File: src/rtl/control_booth_r4.sv
// -----------------------------------------------------------------------------
// control_booth_r4
// Sequencer for a radix-4 Booth multiplier datapath. It has no arithmetic of
// its own. It accepts a start request and loads the operands (A cleared, Q and
// M loaded). It then runs N/2 recode / optional add / 2-bit shift iterations
// and pulses done when {A,Q} holds the product.
//
// Ports
//   clk       in   rising-edge clock
//   reset_n   in   asynchronous active-low reset
//   start     in   multiply request, sampled only in IDLE
//   q_bits    in   {Q[1],Q[0],q_-1} from the datapath, valid in EVAL
//   clr_a     out  A loads zero (with carga_a) during LOAD
//   carga_a   out  A register load (LOAD and ADD)
//   carga_q   out  Q register load (LOAD)
//   carga_m   out  M register load (LOAD)
//   desplaza  out  2-bit arithmetic right shift of A,Q,q_-1 (SHIFT)
//   resta     out  1 = subtract (M|2M) from A, only in ADD
//   sel_m2    out  1 = 2M, 0 = M, only in ADD
//   busy      out  high in every state except IDLE
//   done      out  one-cycle pulse in DONE
// -----------------------------------------------------------------------------
module control_booth_r4 #(
  parameter int N     = 4,
  parameter int CNT_W = 2
) (
  input  logic       clk,
  input  logic       reset_n,
  input  logic       start,
  input  logic [2:0] q_bits,
  output logic       clr_a,
  output logic       carga_a,
  output logic       carga_q,
  output logic       carga_m,
  output logic       desplaza,
  output logic       resta,
  output logic       sel_m2,
  output logic       busy,
  output logic       done
);

  localparam logic [2:0] S_IDLE  = 3'd0;
  localparam logic [2:0] S_LOAD  = 3'd1;
  localparam logic [2:0] S_EVAL  = 3'd2;
  localparam logic [2:0] S_ADD   = 3'd3;
  localparam logic [2:0] S_SHIFT = 3'd4;
  localparam logic [2:0] S_DONE  = 3'd5;

  // op = {active, resta, sel_m2}; active=0 means no add this iteration
  localparam logic [2:0] OP_NOP = 3'b000;
  localparam logic [2:0] OP_PM  = 3'b100;
  localparam logic [2:0] OP_P2M = 3'b101;
  localparam logic [2:0] OP_MM  = 3'b110;
  localparam logic [2:0] OP_M2M = 3'b111;

  localparam logic [CNT_W-1:0] LAST_CNT = CNT_W'(N/2 - 1);

  logic [2:0]       r_state;
  logic [2:0]       r_op;
  logic [CNT_W-1:0] r_count;
  logic [8:0]       r_outs;

  logic [2:0]       w_state_nxt;
  logic [2:0]       w_op_nxt;
  logic [CNT_W-1:0] w_count_nxt;

  // Radix-4 Booth recoding of the current bit triplet
  function automatic logic [2:0] recode(input logic [2:0] qb);
    logic [2:0] op;
    case (qb)
      3'b001, 3'b010: op = OP_PM;
      3'b011:         op = OP_P2M;
      3'b100:         op = OP_M2M;
      3'b101, 3'b110: op = OP_MM;
      default:        op = OP_NOP;
    endcase
    return op;
  endfunction

  // Output decode: {clr_a,carga_a,carga_q,carga_m,desplaza,resta,sel_m2,busy,done}
  function automatic logic [8:0] decode(input logic [2:0] st, input logic [2:0] op);
    logic [8:0] o;
    case (st)
      S_LOAD:  o = 9'b1_1_1_1_0_0_0_1_0;
      S_EVAL:  o = 9'b0_0_0_0_0_0_0_1_0;
      S_ADD:   o = {7'b0_1_0_0_0_0_0, 2'b10} | {5'b0_0_0_0_0, op[1], op[0], 2'b00};
      S_SHIFT: o = 9'b0_0_0_0_1_0_0_1_0;
      S_DONE:  o = 9'b0_0_0_0_0_0_0_1_1;
      default: o = 9'b0_0_0_0_0_0_0_0_0;
    endcase
    return o;
  endfunction

  // Next-state, iteration counter and recoded-op logic
  always_comb begin
    w_state_nxt = r_state;
    w_op_nxt    = r_op;
    w_count_nxt = r_count;
    case (r_state)
      S_IDLE: begin
        if (start) begin
          w_state_nxt = S_LOAD;
        end else begin
          w_state_nxt = S_IDLE;
        end
      end
      S_LOAD: begin
        w_count_nxt = {CNT_W{1'b0}};
        w_op_nxt    = OP_NOP;
        w_state_nxt = S_EVAL;
      end
      S_EVAL: begin
        w_op_nxt = recode(q_bits);
        if (w_op_nxt[2]) begin
          w_state_nxt = S_ADD;
        end else begin
          w_state_nxt = S_SHIFT;
        end
      end
      S_ADD: begin
        w_state_nxt = S_SHIFT;
      end
      S_SHIFT: begin
        // exit on the last iteration so the counter never wraps
        if (r_count == LAST_CNT) begin
          w_state_nxt = S_DONE;
        end else begin
          w_count_nxt = r_count + CNT_W'(1);
          w_state_nxt = S_EVAL;
        end
      end
      S_DONE: begin
        w_state_nxt = S_IDLE;
      end
      default: begin
        w_state_nxt = S_IDLE;
        w_op_nxt    = OP_NOP;
        w_count_nxt = {CNT_W{1'b0}};
      end
    endcase
  end

  // State registers; outputs are decoded from the next state so they are
  // registered yet still aligned with the state they belong to
  always_ff @(posedge clk or negedge reset_n) begin
    if (!reset_n) begin
      r_state <= S_IDLE;
      r_op    <= OP_NOP;
      r_count <= {CNT_W{1'b0}};
      r_outs  <= 9'b0;
    end else begin
      r_state <= w_state_nxt;
      r_op    <= w_op_nxt;
      r_count <= w_count_nxt;
      r_outs  <= decode(w_state_nxt, w_op_nxt);
    end
  end

  assign {clr_a, carga_a, carga_q, carga_m, desplaza, resta, sel_m2, busy, done} = r_outs;

endmodule

File: config.mk
export PLATFORM = asap7
export DESIGN_NAME = control_booth_r4
export DESIGN_NICKNAME = d
export VERILOG_FILES = /design/src/rtl/control_booth_r4.sv
export SDC_FILE = /design/constraint.sdc
export NUM_CORES = 1
export LEC_CHECK = 0
export BUFFER_PORTS_ARGS = -buffer_cell BUFx2_ASAP7_75t_R
export CAP_MARGIN = 30
export CORE_UTILIZATION = 50
export CORNER = BC
export DETAILED_ROUTE_END_ITERATION = 10
export GPL_TIMING_DRIVEN = 0
export PLACE_DENSITY = 0.76
export REMOVE_ABC_BUFFERS = 1
export SLEW_MARGIN = 30
export SYNTH_ARGS = -nofsm -noshare
export SYNTH_HDL_FRONTEND = slang
export SYNTH_SLANG_ARGS = --single-unit
export TNS_END_PERCENT = 50
File: constraint.sdc
# times in ps, capacitances in fF
create_clock -name clk -period 435 [get_ports clk]
set_clock_uncertainty 5 [all_clocks]
set_input_delay 21.75 -clock clk [delete_from_list [all_inputs] [get_ports clk]]
set_output_delay 21.75 -clock clk [all_outputs]
set_load 2 [all_outputs]
==> results of run 1 <==
-- registers in the layout (all words and copies together), names as in the netlist --
| name | count |
|---|---|
| r_state | 3 |
| r_outs | 7 |
| r_count | 2 |
-- what timing repair did --
item / 4_1_cts / 5_1_grt
endpoints found under the setup margin: 0 / 0
endpoints found under the hold margin: 13 / 0
hold buffers: 3 / 0
resized for setup: 0 / 0
-- cell type report --
| cell class | count | area (um^2) |
|---|---|---|
| Clock buffer | 4 | 0.3937 |
| Tie cell | 12 | 0.5249 |
| Inverter | 13 | 0.5686 |
| Tap cell | 28 | 0.8165 |
| Timing Repair Buffer | 17 | 1.239 |
| Sequential cell | 12 | 4.549 |
| Fill cell | 85 | 4.170 |
| Multi-Input combinational cell | 27 | 3.047 |
-- logic make-up after synthesis --
kind of cell / Yosys count / share of synthesized area
and+or+nand+nor: 19 / 0.2500
buffers and inverters: 17 / 0.1027
AOI/OAI and AO/OA: 8 / 0.1079
DFF: 12 / 0.5342
other: 1 / 0.005137
-- how the worst max path moves through the flow --
stage / from / end / slack [ps] / cells past startpoint
final: r_state[1] / r_outs[1] / 271 / 4
after global placement: r_state[2] / r_outs[1] / 274 / 4
after floorplan: r_state[2] / r_outs[1] / 283 / 4
after global routing: r_state[2] / r_state[1] / 266 / 4
after CTS: r_state[1] / r_outs[1] / 272 / 4
after detailed placement: r_state[2] / r_outs[1] / 273 / 4
-- Yosys cell counts, drive strengths merged --
cell	count
OAI21	1
AND5	3
BUF	4
AO21	1
TIEHI	1
OA22	1
OR2	3
OR3	5
NAND3	1
AND3	1
AND4	2
OA211	4
INV	13
AND2	1
OA21	1
DFFASRHQN	12
NAND2	3
-- worst register-to-register path: stages, from the launching register on --
cell	delay, ps
DFFASRHQNx1	56
INVx1	25
AND5x1	36
OR3x2	17
OR3x2	12
-- metrics by stage --
step	utilization	worst slack [ps]	total power, uW
4_1_cts	0.7276	271.9	174.4
6_report	0.7276	270.8	173.4
2_1_floorplan	-	282.8	122.5
3_3_place_gp	0.6876	274.3	140.5
5_1_grt	0.7276	266.0	180.3
3_5_place_dp	0.6876	273.3	141.4
-- per-layer routing --
metal / up-vias / GRT usage / part of all wire
M1: 229 / - / -
M2: 302 / 0.07900 / 0.32
M3: 22 / 0.09622 / 0.50
M4: 10 / 0.02479 / 0.11
M5: 0 / 0.04005 / 0.067
M6: 0 / 0 / 0
M7: - / 0 / 0
-- power by group --
group / internal (uW) / leakage (uW) / switching (uW) / total [uW]
clock: 19.5 / 0.000283 / 13.7 / 33.2
sequential: 52.9 / 0.00129 / 14.1 / 66.9
combinational: 42.1 / 0.00352 / 31.1 / 73.3
==> run_results.csv, run 1 <==
group,metric,value,unit
outcome,status,"complete, no violations",
critical_path,crit_chain,"INVx1 > AND5x1 > OR3x2 > OR3x2",
worst_hold_path,min_from,"q_bits[2]",
sta,max_slew_margin,0.8024,
routing,drtPass1Iterations,3,
yosys,yosysTopAreaCell,"DFFASRHQNx1",
sta,fin_setup_tns,0,ps
die,io_pins,15,
die,core,15.31,um^2
critical_path,cp.arrival,176,ps
yosys,synth.distinct_cells,22,
placement,dpl.hpwl,95.70,um
sta,drv_slew,0,
grt,grt-ovfl-total,0,
critical_path,cp_max_fo,6,
yosys,synth_cells,57,
placement,placement.cell_area,10.53,um^2
clock_network,cts_sinks,12,
worst_hold_path,worstHoldPathCells,2,
routing,wl_m2,38,um
job,max-cap-violations,0,
routing,dr_wl_m4,13,um
grt,grtUsageTotal,0.04822,
layout,area_delta_synth_final,30.82,%
critical_path,rr_endpoint,"r_outs[1]",
critical_path,ff2ff_setup_slack,271,ps
critical_path,start_kind,"register",
clock_network,path_clk_slew,16,ps
die,initial_core_util,0.5562,
pwr,p_leak,0.005089,uW
clock_network,cts_root_buf,"BUFx2",
clock_network,postCtsSetupRepairBufs,0,
critical_path,crit_type,"reg -> reg",
sta,finalCriticalPeriod,164.2,ps
yosys,synth_area,8.515,um^2
routing,m3WireLength,59,um
grt,grt_pass1_vias,554,
placement,place_inst,106,
die,fp.dieH,6.126,um
routing,drc_errors,0,
yosys,yosys-top-cells-area,"DFFASRHQNx1, INVx1, OA211x2, AND5x2, NAND2x1",
pwr,ir_drop,3.192,mV
critical_path,cp.required,447,ps
placement,place_congestion,0.5042,
critical_path,max_stage_delay,56,ps
sta,fmax,6092,MHz
clock_network,cts_tree,"built",
critical_path,cp_slowest_cell,"DFFASRHQNx1",
routing,routedWlPerCell,1.053,um
layout,nets,92,
yosys,synth_top_area_share,0.5342,
layout,layout_common_cells,"BUFx2, INVx1, DFFASRHQNx1, TIEHIx1, OA211x2",
routing,vias,563,
clock_network,clk_path_buf_depth,2,
pwr,power_density,15570,nW/um^2
sta,holdWs,5.025,ps
worst_hold_path,hold_path_class,"in -> reg",
sta,hold_viol_final,0,
layout,final_common_cell,"BUFx2",
layout,fin_area,11.14,um^2
yosys,synth-seq-cells,12,
sta,finalCritPeriodShare,0.3774,
grt,grt_pass1_wl,213,um
layout,layout-drive-gt1-share,0.4118,
die,die_w,6.126,um
sta,tightestPinTransition,63.25,ps
clock_network,htreeDepth,1,
routing,vias_per_cell,4.982,
yosys,yosys_warnings,1,
worst_hold_path,min_to,"r_outs[3]",
die,dieArea,37.53,um^2
clock_network,clkLatencyLatePin,30,ps
grt,grt_max_degree,13,
sta,finalSetupViolations,0,
yosys,postSynthAreaPerCell,0.1494,um^2
critical_path,path_delay_family,"simple AND/OR/NAND/NOR gates",
clock_network,numCtsBuffers,3,
die,num_rows,14,
placement,portBuffers,14,
critical_path,crit_buf_inv,1,
sta,rsz0062_at_grt,"false",
routing,drtIter0Drc,13,
routing,ant_nets,0,
routing,routed_wl,119,um
layout,diodes,0,
yosys,yosysSeqAreaShare,0.5342,
critical_path,r2r-start,"r_state[1]",
critical_path,end_kind,"register",
critical_path,crit_path_frequent_cell,"OR3x2",
layout,stdcell_count,113,
critical_path,r2r_cells,4,
Power figures use the tool's default switching activity.
==> inputs of run 2 (changes only) <==
Clock period 435 ps to 160 ps, I/O delays scaled along.
==> run_results.csv, run 2 (synthesis results as in run 1) <==
group,metric,value,unit
outcome,status,"complete, no violations",
routing,ant_nets,0,
sta,fmax,6726,MHz
clock_network,numCtsBuffers,3,
die,core,15.31,um^2
layout,layout-drive-gt1-share,0.4681,
die,dieArea,37.53,um^2
critical_path,r2r-start,"r_state[0]",
routing,vias,627,
grt,grt_pass1_wl,239,um
critical_path,cp.arrival,171,ps
grt,grt-ovfl-total,0,
grt,grt_max_degree,13,
layout,top_regs,"r_outs x7, r_state x3, r_count x2",
layout,fin_area,11.88,um^2
die,fp.dieH,6.126,um
critical_path,rr_endpoint,"r_outs[1]",
layout,largest-register,"r_outs",
placement,placement.cell_area,10.53,um^2
sta,fin_ws,11.32,ps
sta,max_slew_margin,0.8616,
sta,hold_viol_final,0,
pwr,ir_drop,9.121,mV
clock_network,clkLatencyLatePin,30,ps
clock_network,cts_tree,"built",
grt,grt_pass1_vias,599,
critical_path,r2r_cells,3,
sta,finalCritPeriodShare,0.9293,
grt,grtUsageTotal,0.05440,
sta,finalSetupViolations,0,
routing,drtPass1Iterations,2,
sta,drv_slew,0,
sta,rsz0062_at_grt,"false",
sta,tightestPinTransition,44.29,ps
routing,routedWlPerCell,1.131,um
layout,final_common_cell,"BUFx2",
die,num_rows,14,
sta,finalCriticalPeriod,148.7,ps
clock_network,clk_path_buf_depth,2,
critical_path,cp.required,183,ps
pwr,p_leak,0.005817,uW
critical_path,start_kind,"register",
critical_path,end_kind,"register",
layout,nets,101,
layout,largest_reg_flops,7,
layout,diodes,0,
clock_network,path_clk_slew,16,ps
worst_hold_path,min_from,"q_bits[0]",
pwr,power_density,43260,nW/um^2
placement,dp_worst_setup_slack,-1.698,ps
clock_network,cts_sinks,12,
worst_hold_path,min_to,"r_outs[3]",
layout,area_delta_synth_final,39.55,%
clock_network,cts_root_buf,"BUFx2",
clock_network,cts_resized,0,
routing,routed_wl,138,um
die,io_pins,15,
routing,drc_errors,0,
worst_hold_path,worstHoldPathCells,3,
critical_path,crit_type,"reg -> reg",
clock_network,htreeDepth,1,
placement,portBuffers,14,
job,max-cap-violations,0,
critical_path,ff2ff_setup_slack,11,ps
layout,layout_common_cells,"BUFx2, INVx1, DFFASRHQNx1, TIEHIx1, BUFx3",
die,die_w,6.126,um
critical_path,cp_max_fo,7,
routing,drtIter0Drc,15,
worst_hold_path,hold_path_class,"in -> reg",
placement,dpl.hpwl,95.70,um
placement,place_congestion,0.5042,
routing,vias_per_cell,5.139,
die,initial_core_util,0.5562,
[run 2: worst max path at each step]
stage / start / endpoint / slack, ps / cells after the start
floorplan: r_state[2] / r_outs[1] / 8 / 4
global placement: r_state[2] / r_outs[1] / -0.7 / 4
detailed placement: r_state[2] / r_outs[1] / -2 / 4
CTS: r_state[0] / r_outs[1] / 12 / 3
global route: r_state[0] / r_outs[1] / 8 / 3
finish: r_state[0] / r_outs[1] / 11 / 3
[run 2: area by class of cell]
cell class | instances | area, um^2
tap | 28 | 0.8165
fill | 74 | 3.426
multi-input combinational | 27 | 3.047
inverter | 13 | 0.5686
clock buffer | 4 | 0.3937
sequential | 12 | 4.549
timing repair buffer | 26 | 1.983
tie | 12 | 0.5249
[run 2: per-stage QoR]
| step | setup TNS (ps) | hold slack (ps) | utilization | total power [uW] | instances |
|---|---|---|---|---|---|
| after floorplan | 0 | -13.90 | - | 333.1 | 64 |
| after global placement | -0.7434 | 7.372 | 0.6876 | 382.0 | 106 |
| after detailed placement | -2.010 | 7.480 | 0.6876 | 384.3 | 106 |
| after CTS | 0 | 1.216 | 0.7762 | 514.4 | 122 |
| after global routing | 0 | 1.468 | 0.7762 | 532.6 | 122 |
| final | 0 | 1.554 | 0.7762 | 514.1 | 122 |
[run 2: what timing repair did]
item | 4_1_cts | 5_1_grt
setup buffers | 6 | 0
setup endpoints to repair | 2 | 0
hold buffers | 6 | 0
endpoints found under the hold margin | 15 | 0
[run 2: where the power goes]
group / leakage, uW / switching, uW / internal (uW) / total, uW
logic: 0.00425 / 112 / 146 / 258
registers: 0.00129 / 22.0 / 144 / 166
clock network: 0.000283 / 37.6 / 53.1 / 90.8
[run 2: routing by layer]
layer,vias up,routed length (um),GRT usage
M7,-,0,0
M3,33,67,0.1043
M4,10,14,0.02007
M2,337,48,0.1061
M6,0,0,0
M5,0,8,0.04005
M1,247,-,-
[run 2: critical path, stage by stage, from the launching register on]
cell         delay, ps
DFFASRHQNx1         59
AND5x2              34
OR3x2               25
OR3x2               23
